[config.mk]
export PLATFORM = ihp-sg13g2
export DESIGN_NAME = svn_scan_mux
export DESIGN_NICKNAME = d
export VERILOG_FILES = /design/src/rtl/svn_pkg.sv /design/src/rtl/svn_slot_timer.sv /design/src/rtl/svn_scan_mux.sv
export SDC_FILE = /design/constraint.sdc
export NUM_CORES = 1
export LEC_CHECK = 0
export BUFFER_PORTS_ARGS = -buffer_cell sg13g2_buf_4
export CAP_MARGIN = 25
export CORE_MARGIN = 20
export CORE_UTILIZATION = 30
export CTS_BUF_LIST = sg13g2_buf_4 sg13g2_buf_8
export DETAILED_ROUTE_END_ITERATION = 10
export PLACE_DENSITY = 0.57
export RECOVER_POWER = 100
export SKIP_CTS_REPAIR_TIMING = 1
export SLEW_MARGIN = 10
export SYNTH_ARGS = -nofsm -noshare
export SYNTH_HDL_FRONTEND = slang
export SYNTH_SLANG_ARGS = --single-unit
[constraint.sdc]
create_clock -name clk -period 2.5 [get_ports clk]
set_input_delay 0.125 -clock clk [delete_from_list [all_inputs] [get_ports clk]]
set_output_delay 0.125 -clock clk [all_outputs]
set_load 0.03 [all_outputs]
[src/rtl/svn_pkg.sv]
// Shared constants and types for the seven-segment digit scanner.
package svn_pkg;

    localparam logic [3:0] BLANK_CODE = 4'hF;
    localparam logic       AN_OFF     = 1'b1;
    localparam logic       DP_OFF     = 1'b1;

    typedef enum logic {
        GAP  = 1'b0,
        SHOW = 1'b1
    } slot_state_t;

    // Digit-index width, never narrower than one bit.
    function automatic int idx_w(input int n_digits);
        return ($clog2(n_digits) < 1) ? 1 : $clog2(n_digits);
    endfunction

endpackage

[src/rtl/svn_slot_timer.sv]
// Slot counter and digit index for the scanner; flags slot/frame wrap and the dead-time gap.
module svn_slot_timer
    import svn_pkg::*;
#(
    parameter int N_DIGITS = 4,
    parameter int SLOT_CYC = 100000,
    parameter int GAP_CYC  = 2,
    localparam int CNT_W   = $clog2(SLOT_CYC),
    localparam int IDX_W   = idx_w(N_DIGITS)
) (
    input  logic             clk,
    input  logic             rst_n,
    output logic [IDX_W-1:0] idx,
    output logic             slot_wrap,
    output logic             frame_wrap,
    output logic             in_gap
);

    logic [CNT_W-1:0] cnt_p0;
    logic [IDX_W-1:0] idx_p0;

    assign slot_wrap  = (cnt_p0 == CNT_W'(SLOT_CYC - 1));
    assign frame_wrap = slot_wrap && (idx_p0 == IDX_W'(N_DIGITS - 1));
    assign in_gap     = (cnt_p0 < CNT_W'(GAP_CYC));
    assign idx        = idx_p0;

    always_ff @(posedge clk or negedge rst_n) begin
        if (!rst_n) begin
            cnt_p0 <= '0;
            idx_p0 <= '0;
        end else if (slot_wrap) begin
            cnt_p0 <= '0;
            idx_p0 <= (idx_p0 == IDX_W'(N_DIGITS - 1)) ? '0 : idx_p0 + IDX_W'(1);
        end else begin
            cnt_p0 <= cnt_p0 + CNT_W'(1);
        end
    end

endmodule

[src/rtl/svn_scan_mux.sv]
// Time-multiplexed hex digit scanner feeding a seven-segment decoder, with
// frame-synchronous shadow updates, leading-zero blanking and inter-digit dead time.
module svn_scan_mux
    import svn_pkg::*;
#(
    parameter int N_DIGITS = 4,
    parameter int SLOT_CYC = 100000,
    parameter int GAP_CYC  = 2,
    parameter int LZ_BLANK = 1
) (
    input  logic                  clk,
    input  logic                  rst_n,
    input  logic                  load,
    input  logic [4*N_DIGITS-1:0] value,
    input  logic [N_DIGITS-1:0]   dp_mask,
    input  logic [N_DIGITS-1:0]   digit_en,
    output logic [3:0]            nibble,
    output logic                  dp_n,
    output logic [N_DIGITS-1:0]   an_n,
    output logic                  pending,
    output logic                  frame_done
);

    localparam int IDX_W = idx_w(N_DIGITS);

    logic [IDX_W-1:0] idx_p0;
    logic             slot_wrap_p0;
    logic             frame_wrap_p0;
    logic             in_gap_p0;
    logic             xfer_p0;

    svn_slot_timer #(
        .N_DIGITS (N_DIGITS),
        .SLOT_CYC (SLOT_CYC),
        .GAP_CYC  (GAP_CYC)
    ) u_timer (
        .clk        (clk),
        .rst_n      (rst_n),
        .idx        (idx_p0),
        .slot_wrap  (slot_wrap_p0),
        .frame_wrap (frame_wrap_p0),
        .in_gap     (in_gap_p0)
    );

    assign xfer_p0 = slot_wrap_p0 && frame_wrap_p0;

    logic [4*N_DIGITS-1:0] sh_value, act_value;
    logic [N_DIGITS-1:0]   sh_dp, act_dp;
    logic [N_DIGITS-1:0]   sh_en, act_en;
    logic                  pending_r;

    // A load on the frame boundary lands in the shadow after the old shadow
    // has moved to active, so it waits a full frame and pending stays set.
    always_ff @(posedge clk or negedge rst_n) begin
        if (!rst_n) begin
            sh_value  <= '0;
            sh_dp     <= '0;
            sh_en     <= '1;
            act_value <= '0;
            act_dp    <= '0;
            act_en    <= '1;
            pending_r <= 1'b0;
        end else begin
            if (xfer_p0 && pending_r) begin
                act_value <= sh_value;
                act_dp    <= sh_dp;
                act_en    <= sh_en;
            end
            if (load) begin
                sh_value  <= value;
                sh_dp     <= dp_mask;
                sh_en     <= digit_en;
                pending_r <= 1'b1;
            end else if (xfer_p0) begin
                pending_r <= 1'b0;
            end
        end
    end

    slot_state_t           state_p0;
    logic [N_DIGITS-1:0]   lz_p0;
    logic                  zero_above;
    logic [3:0]            cur_digit_p0;
    logic                  cur_dp_p0;
    logic                  cur_en_p0;
    logic                  cur_lz_p0;
    logic [N_DIGITS-1:0]   an_d;
    logic [3:0]            nib_d;
    logic                  dp_d;

    assign state_p0 = in_gap_p0 ? GAP : SHOW;

    always_comb begin
        zero_above = 1'b1;
        lz_p0      = '0;
        for (int i = N_DIGITS - 1; i >= 0; i--) begin
            zero_above = zero_above && (act_value[4*i +: 4] == 4'h0);
            lz_p0[i]   = (LZ_BLANK != 0) && (i != 0) && zero_above;
        end
    end

    always_comb begin
        cur_digit_p0 = BLANK_CODE;
        cur_dp_p0    = 1'b0;
        cur_en_p0    = 1'b0;
        cur_lz_p0    = 1'b0;
        for (int i = 0; i < N_DIGITS; i++) begin
            if (idx_p0 == IDX_W'(i)) begin
                cur_digit_p0 = act_value[4*i +: 4];
                cur_dp_p0    = act_dp[i];
                cur_en_p0    = act_en[i];
                cur_lz_p0    = lz_p0[i];
            end
        end
    end

    // A blanked digit keeps its anode driven so brightness stays uniform;
    // only a disabled digit goes fully dark.
    always_comb begin
        an_d  = {N_DIGITS{AN_OFF}};
        nib_d = BLANK_CODE;
        dp_d  = DP_OFF;
        if (state_p0 == SHOW && cur_en_p0) begin
            for (int i = 0; i < N_DIGITS; i++) begin
                an_d[i] = (idx_p0 == IDX_W'(i)) ? ~AN_OFF : AN_OFF;
            end
            nib_d = cur_lz_p0 ? BLANK_CODE : cur_digit_p0;
            dp_d  = ~cur_dp_p0;
        end
    end

    // ---- p1: registered outputs, one cycle behind cnt/idx ----
    logic [N_DIGITS-1:0] an_n_p1;
    logic [3:0]          nibble_p1;
    logic                dp_n_p1;
    logic                frame_done_p1;

    always_ff @(posedge clk or negedge rst_n) begin
        if (!rst_n) begin
            an_n_p1       <= {N_DIGITS{AN_OFF}};
            nibble_p1     <= BLANK_CODE;
            dp_n_p1       <= DP_OFF;
            frame_done_p1 <= 1'b0;
        end else begin
            an_n_p1       <= an_d;
            nibble_p1     <= nib_d;
            dp_n_p1       <= dp_d;
            frame_done_p1 <= xfer_p0;
        end
    end

    assign an_n       = an_n_p1;
    assign nibble     = nibble_p1;
    assign dp_n       = dp_n_p1;
    assign frame_done = frame_done_p1;
    assign pending    = pending_r;

endmodule

Yosys cells after proc, flatten, opt, wreduce, memory -nomap -nowiden

Cells that the tools add are included.

Add/sub/neg operators: 2
Multiply operators: 0
Divide/modulo/power cells: 0
Magnitude comparators: 1
Eq/ne operators: 4
Shifts and indexed selects: 0
Multiplexer cells: 28
Bitwise operators: 1
Reduce and logical (&&, ||, !) cells: 11

Operators by type and width:

| operator                | number |
|---|---|
| $mux W4                 | 7 |
| $mux W1                 | 19 |
| $add A17 B1 Y17 const B | 1 |
| $eq A17 B17 Y1 const B  | 1 |
| $lt A17 B2 Y1 const B   | 1 |
| $mux W17                | 1 |
| $logic_not A4 Y1        | 3 |
| $logic_and A1 B1 Y1     | 6 |
| $eq A2 B2 Y1 const B    | 2 |
| $add A2 B1 Y2 const B   | 1 |
| $eq A2 B1 Y1 const B    | 1 |
| $logic_not A2 Y1        | 1 |
| $mux W2                 | 1 |
| $reduce_bool A2 Y1      | 1 |
| $not A1 Y1              | 1 |

Register bits: 78
Bits in latches: 0
RAM bits: 0
Bits in read-only memories: 0
Output and inout port bits: 11
Word-level logic and storage cells: 60
Memories kept: 0

Logic depth before layout (Yosys ltp)

Gate-level depths: netlist (run 1).

Depth after elaboration: 8
Gate-level depth with buffers: 5
Gate-level depth less buffers: 4

By module

A second synthesis (run 1) with hierarchy kept.

Cells, all modules: 240
Area total of the unflattened synthesis: 6040.1 sq um

By module, submodules not included:

| module         | instances | cells an instance | area an instance (sq um) | sequential area each (sq um) |
|---|---|---|---|---|
| svn_scan_mux   | 1         | 160               | 4434.4                   | 2890.3 |
| svn_slot_timer | 1         | 80                | 1605.7                   | 930.8 |

Least setup slack after synthesis (run 1)

No wires, ideal clock.

Path type: flip-flop to flip-flop
Start: register u_timer.cnt_p0[0]
End: register act_value[14]
Data arrival time: 1.274 ns
Data required time: 2.378 ns
Setup slack: 1.104 ns
Cell stages (with the launch flop): 6
Path buffers: 1
Period minus slack after synthesis: 1.396 ns
Cell sequence: dfrbpq_1 and4_1 nand4_1 nor4_2 buf_8 mux2_1

Word-level cells in the longest chain between the ends: 4

RTL lines:

| element                  | line                 | RTL |
|---|---|---|
| start: declaration       | svn_slot_timer.sv:19 | `logic [CNT_W-1:0] cnt_p0;` |
| start signal: assignment | svn_slot_timer.sv:35 | `cnt_p0 <= cnt_p0 + CNT_W'(1);` |
| $eq A17 B17 Y1 *         | svn_slot_timer.sv:22 | `assign slot_wrap = (cnt_p0 == CNT_W'(SLOT_CYC - 1));` |
| $logic_and A1 B1 Y1      | svn_slot_timer.sv:23 | `assign frame_wrap = slot_wrap && (idx_p0 == IDX_W'(N_DIGITS - 1));` |
| $logic_and A1 B1 Y1 *    | svn_scan_mux.sv:45   | `assign xfer_p0 = slot_wrap_p0 && frame_wrap_p0;` |
| $logic_and A1 B1 Y1 *    | svn_scan_mux.sv:64   | `if (xfer_p0 && pending_r) begin` |
| end signal: assignment   | svn_scan_mux.sv:65   | `act_value <= sh_value;` |
| end: declaration         | svn_scan_mux.sv:47   | `logic [4*N_DIGITS-1:0] sh_value, act_value;` |

Every way passes the cells marked *; elsewhere a longest branch is shown, timed or not.
A chain may end at the register's enable or synchronous reset.

Worst setup path after layout (run 1)

Start: register u_timer.cnt_p0[0]
End: register act_value[10]

Same word-level chain as after synthesis.

==> impl_metrics.csv, run 1 <==
group,metric,value,unit
timing,worst_slew_pin_slew,749,ps
global_route,track_usage,0.0389,
worst_setup_path,cp_data_required_time,2610,ps
timing,finalCritPeriodShare,0.782,
worst_setup_path,slowest_delay,640,ps
timing,setup_violations,0,
route,drt_pass1_iterations,4,
route,post_drt_wl_per_cell,27.9,µm
die,die_w,181,µm
global_route,grt_pass1_vias,2152,
worst_setup_path,slowest_stage,"nor4_1",
worst_setup_path,cp_data_arrival_time,2060,ps
route,vias_per_cell,6.17,
clock_tree,clockBufferDepth,2,
power,power_density,377,mW/mm²
global_route,grt_max_degree,17,
power,p_leak,0.803,µW
clock_tree,cts-root-buf,"buf_8",
run_status,violations,"fanout limit",
timing,hold_violations,0,
timing,hold_slack,49.2,ps
worst_setup_path,cp-end-kind,"register",
die,initial_utilization,0.311,
die,num_rows,36,
clock_tree,clk_transition_reported_paths,30,ps
place,port_buffers,37,
cells_and_area,syn_to_final_growth,15.5,%
timing,fin_worst_skew,2.64,ps
global_route,grt_overflow,0,
place,place.gp.congestion,0.490,
route,vias,1900,
cells_and_area,antenna_cells,0,
synthesis,synth_top_area_frac,0.643,
min_path,hold_class,"input port to register",
die,coreArea,0.0191,mm²
synthesis,syn_inst,237,
worst_setup_path,critPathMaxFanout,8,
synthesis,synth_area_leader_cell,"dfrbpq_1",
synthesis,syn_area,0.00594,mm²
die,taps,0,
clock_tree,worst_skew_pair.late_latency,230,ps
worst_setup_path,crit_family,"simple AND/OR/NAND/NOR gates",
worst_setup_path,path_buf_inv,1,
cells_and_area,final_cell_mix,"dfrbpq_1, mux2_1, buf_1",
timing,fmax,511,MHz
timing,grt_setup_unrepaired,"false",
run_status,status,"complete, but fails checks",
route,ant_nets,0,
clock_tree,cts_sinks,78,
synthesis,syn_nets,264,
synthesis,seq_area_frac_synth,0.643,
global_route,grt_pass1_wl,14000,µm
timing,max-slew-margin-rel,0.701,
synthesis,synth.yosys.warnings,1,
route,wl_metal3,4060,µm
synthesis,synth_cell_type_count,27,
synthesis,synthTopCellsByArea,"dfrbpq_1, mux2_1, mux4_1",
timing,fanout_violations,1,
worst_setup_path,cp-start-kind,"register",
timing,min_period,1960,ps
route,wl_metal4,83,µm
cells_and_area,layout-drive-gt1-share,0.133,
route,drt-initial-drc-count,55,
place,dp_hpwl,6670,µm
synthesis,syn_avg_cell_area,25.1,µm²
clock_tree,ctsHtreeMaxLevel,4,
power,peakVddDrop,9.39,mV
route,drt_wl_total,8590,µm
worst_setup_path,cp_cell_sequence,"and4_1 > nand4_1 > nor4_1 > buf_1 > mux2_1",
clock_tree,cts_tree,"built",
timing,slew_violations,0,
route,drc,0,
cells_and_area,final_common_cell,"dfrbpq_1",
route,metal2Wirelength,4450,µm
worst_setup_path,crit_type,"register to register",
die,die_y,181,µm
clock_tree,numCtsBuffers,17,
synthesis,synth_seq_cells,78,
global_route,antenna_found_initial,0,
flow_run,maxCapViolations,0,
timing,fin_setup_tns,0,ps
cells_and_area,nets,335,
die,die_area,0.0327,mm²
die,pin_count,38,
logic make-up (layout without fill, tap and decap cells):
family,Yosys count,after routing,synth area share
mux,50,50,0.173
xor+xnor,17,17,0.0416
simple gates,61,61,0.0990
compound gates,9,9,0.0153
buf+inv,22,93,0.0278
flops,78,78,0.643
cells in the mapped netlist, drive strengths merged:
cell,n
a21o,1
a21oi,1
a221oi,1
and2,3
and3,4
and4,2
buf,6
dfrbpq,78
inv,16
mux2,44
mux4,6
nand2,10
nand2b,2
nand3,3
nand4,6
nor2,10
nor2b,4
nor3,9
nor4,5
o21ai,6
or3,1
or4,2
xnor2,12
xor2,5
path summary, 6_finish.rpt:
path	startpoint	cells past startpoint	slack, ps	end
min in group asynchronous	rst_n	1	170	u_timer.cnt_p0[5]
worst max register to register	u_timer.cnt_p0[0]	5	540	act_value[10]
max in group asynchronous	rst_n	4	1610	sh_dp[2]
worst min-delay path	digit_en[2]	2	50	sh_en[2]
worst max-delay path	u_timer.cnt_p0[0]	5	540	act_value[10]
worst min register to register	sh_en[0]	2	290	sh_en[0]
layout make-up:
| cell class | count | area, µm² |
|---|---|---|
| fillers | 1183 | 12200 |
| multi-input cells | 137 | 1940 |
| clock inverters | 2 | 10.9 |
| inverters | 16 | 87.1 |
| clock buffers | 17 | 401 |
| repair buffers | 58 | 595 |
| flip-flops and latches | 78 | 3820 |
state kept, by name, indices dropped and copies added, names as in the netlist:
name            cells
pending             1
an_n                4
act_dp              4
nibble              4
u_timer.cnt_p0     17
act_value          16
u_timer.idx         2
sh_value           16
sh_en               4
sh_dp               4
dp_n                1
act_en              4
frame_done          1
per-stage QoR:
| step | total power [µW] | worst slack, ps | util | instance area, µm² | std cells |
|---|---|---|---|---|---|
| 2_1_floorplan | 1750 | 1100 | - | 5940 | 237 |
| 3_3_place_gp | 1800 | 866 | 0.343 | 6550 | 289 |
| 3_5_place_dp | 1800 | 821 | 0.343 | 6550 | 289 |
| 4_1_cts | 2610 | 809 | 0.365 | 6960 | 308 |
| 5_1_grt | 2660 | 373 | 0.359 | 6860 | 308 |
| 6_report | 2590 | 545 | 0.359 | 6860 | 308 |
worst reg2reg max path, stage delays in order (launching register included):
cell and delay [ps]:
dfrbpq_1 230, and4_1 220, nand4_1 210, nor4_1 640
buf_1 330, mux2_1 210
power by group:
group / internal, µW / switching (µW) / total, µW
Sequential: 1700 / 12.5 / 1710
Combinational: 41.3 / 27.6 / 68.9
Clock: 496 / 307 / 804
layer usage:
| layer | GRT usage | up-vias | part of all wire |
|---|---|---|---|
| Metal5 | 0 | - | 0 |
| Metal4 | 0 | 2 | 0.0097 |
| Metal3 | 0.0665 | 23 | 0.47 |
| Metal2 | 0.0916 | 823 | 0.52 |
| Metal1 | - | 1052 | - |
Power figures use the tool's default switching activity.
==> run 2: changes to the inputs <==
--- a/config.mk
+++ b/config.mk
@@ -5,6 +5,7 @@
 export SDC_FILE = /design/constraint.sdc
 export NUM_CORES = 1
 export LEC_CHECK = 0
+export ABC_AREA = 1
 export BUFFER_PORTS_ARGS = -buffer_cell sg13g2_buf_4
 export CAP_MARGIN = 25
 export CORE_MARGIN = 20
==> constraint.sdc (replaced) <==
create_clock -name clk -period 2 [get_ports clk]
set_input_delay 0.1 -clock clk [delete_from_list [all_inputs] [get_ports clk]]
set_output_delay 0.1 -clock clk [all_outputs]
set_load 0.03 [all_outputs]
==> run 2 against run 1 <==
The flow still finishes with violations (fanout limit). Global-route usage increased by 0.066 points. Register-to-register slack got worse by 250 ps. Non-clock buffer count increased by 6. Largest power group unchanged.
==> impl_metrics.csv, run 2 <==
group,metric,value,unit
global_route,gr-max-usage-layer,"Metal2",
power,power_density,462,mW/mm²
timing,layout_setup_ws,293,ps
cells_and_area,top_regs,"u_timer.cnt_p0 x17, act_value x16, sh_value x16",
synthesis,synthMuxAreaShare,0.0121,
power,pwr-share-comb,0.029,
clock_tree,ctsHtreeMaxLevel,4,
synthesis,synth.yosys.warnings,1,
global_route,grt_use_metal3,0.0738,
global_route,grt_pass1_vias,2597,
timing,fanout_violations,1,
clock_tree,numCtsBuffers,17,
die,initial_utilization,0.313,
worst_setup_path,slowest_stage,"nand4_1",
cells_and_area,antenna_cells,0,
synthesis,synthTopCellsByCount,"dfrbpq_1, inv_1, nand2_1",
synthesis,synthMostInstantiatedCell,"dfrbpq_1",
place,place_ws,362,ps
die,die_area,0.0330,mm²
worst_setup_path,slowest_delay,260,ps
timing,grt_setup_unrepaired,"false",
worst_setup_path,cp-start-kind,"register",
synthesis,syn_avg_cell_area,17.4,µm²
timing,hold_violations,0,
clock_tree,cts_tree,"built",
power,power_frac_seq,0.661,
synthesis,synth_xor_area_frac,0.0193,
cells_and_area,nets,444,
timing,fin_setup_tns,0,ps
worst_setup_path,crit_top_cell,"nor3_2",
global_route,metal2_usage,0.0853,
clock_tree,cts_sinks,78,
place,port_buffers,37,
worst_setup_path,cp_data_arrival_time,1810,ps
timing,slew_violations,0,
worst_setup_path,crit_family,"simple AND/OR/NAND/NOR gates",
timing,fin_worst_skew,2.66,ps
global_route,grt_use_metal4,0,
timing,fmax,586,MHz
route,vias,2345,
global_route,grt_max_degree,17,
power,switching_share,0.136,
synthesis,synth_top_area_frac,0.636,
timing,min_period,1710,ps
route,drt-initial-drc-count,99,
route,drc,0,
synthesis,syn_inst,346,
route,ant_nets,0,
flow_run,maxCapViolations,0,
power,p_switching,439,µW
route,vias_per_cell,5.62,
die,pin_count,38,
synthesis,synth_area_leader_cell,"dfrbpq_1",
power,peakVddDrop,4.50,mV
route,drt_wl_total,9210,µm
power,p_clk_frac,0.310,
timing,max-slew-margin-rel,0.893,
cells_and_area,largest_reg_flops,17,
run_status,violations,"fanout limit",
global_route,grt_pass1_wl,15000,µm
synthesis,syn_area,0.00601,mm²
place,place.gp.congestion,0.494,
cells_and_area,final_common_cell,"dfrbpq_1",
die,taps,0,
die,die_y,182,µm
synthesis,synth_cell_type_count,23,
synthesis,yosys.area_share.simple,0.160,
place,dp_hpwl,7220,µm
worst_setup_path,path_buf_inv,0,
cells_and_area,top_register,"u_timer.cnt_p0",
global_route,antenna_found_initial,0,
die,die_w,182,µm
worst_setup_path,cp-end-kind,"register",
global_route,track_usage,0.0395,
run_status,status,"complete, but fails checks",
cells_and_area,syn_to_final_growth,16.1,%
die,coreArea,0.0192,mm²
synthesis,synthTopCellsByArea,"dfrbpq_1, o21ai_1, nand2_1",
cells_and_area,final_cell_mix,"dfrbpq_1, inv_1, nand2_1",
power,p_leak,0.796,µW
global_route,grt_overflow,0,
synthesis,syn_nets,373,
synthesis,synth_compound_area_frac,0.105,
route,post_drt_wl_per_cell,22.1,µm
timing,finalCritPeriodShare,0.854,
clock_tree,clockBufferDepth,2,
min_path,hold_class,"input port to register",
clock_tree,cts-root-buf,"buf_8",
synthesis,synth_seq_cells,78,
worst_setup_path,cp_cell_sequence,"nand2_1 > nor3_2 > nand4_1 > nor3_2 > nand4_1 > nor3_2 > nand2_1 > nand2_2 > nor2b_2",
worst_setup_path,crit_type,"register to register",
synthesis,ys.flop_type,"dfrbpq_1",
cells_and_area,layout-drive-gt1-share,0.108,
power,internal-power,2780,µW
worst_setup_path,critPathMaxFanout,4,
clock_tree,clk_transition_reported_paths,30,ps
route,drt_pass1_iterations,4,
timing,worst_slew_pin_slew,267,ps
power,power,3220,µW
die,num_rows,36,
worst_setup_path,cp_data_required_time,2100,ps
timing,setup_violations,0,
synthesis,synth_comb_area_leader,"simple AND/OR/NAND/NOR gates",
clock_tree,worst_skew_pair.late_latency,220,ps
synthesis,seq_area_frac_synth,0.636,
[run 2: changes by cell type after synthesis, sizes merged, moves of 12 or more]
cell | previous run | this run
a21oi | 1 | 13
inv | 16 | 59
mux2 | 44 | 4
nand2 | 10 | 55
nor2 | 10 | 28
o21ai | 6 | 48
[run 2: final cells by class]
class,count,area [µm²]
Sequential cell,78,3820
Timing Repair Buffer,64,648
Multi-Input combinational cell,197,1780
Fill cell,1230,12200
Clock inverter,2,10.9
Inverter,59,321
Clock buffer,17,401
[run 2: metrics by stage]
stage	instances	utilization	area (µm²)	hold WS, ps
after floorplan	346	-	6010	172
after global placement	397	0.347	6660	249
after detailed placement	397	0.347	6660	249
after CTS	416	0.368	7070	6.39
after global routing	417	0.363	6980	3.45
final	417	0.363	6980	21.9
[run 2: routing by layer]
metal	routed length, µm	up-vias	share of wire
Metal2	4420	1016	0.48
Metal4	97	0	0.011
Metal5	0	-	0
Metal3	4700	22	0.51
Metal1	-	1307	-
[run 2: cell families (layout without fill, tap and decap cells)]
group	Yosys count	in the layout
AOI/OAI and AO/OA	68	68
and+or+nand+nor	117	117
muxes	4	4
buffers and inverters	71	142
xor gates and xnor gates	8	8
DFF	78	78
[run 2: path summary, 6_finish.rpt]
path                                   startpoint            endpoint  slack [ps]  depth (start not counted)
min in group asynchronous                   rst_n        sh_value[13]         210                          1
worst max-delay path            u_timer.cnt_p0[1]  u_timer.cnt_p0[16]         290                          9
worst min-delay path                  digit_en[1]            sh_en[1]          20                          2
max in group asynchronous                   rst_n  u_timer.cnt_p0[12]        1080                          4
worst min register to register  u_timer.cnt_p0[0]   u_timer.cnt_p0[0]         270                          1
worst max register to register  u_timer.cnt_p0[1]  u_timer.cnt_p0[16]         290                          9
[run 2: power groups by stage]
stage / registers (µW) / logic, µW / clock network (µW)
6_report: 2130 / 94.1 / 999
5_1_grt: 2130 / 107 / 1080
4_1_cts: 2130 / 98.4 / 1020
3_5_place_dp: 2150 / 98.1 / 0
3_3_place_gp: 2150 / 95.8 / 0
2_1_floorplan: 2150 / 33.7 / 0
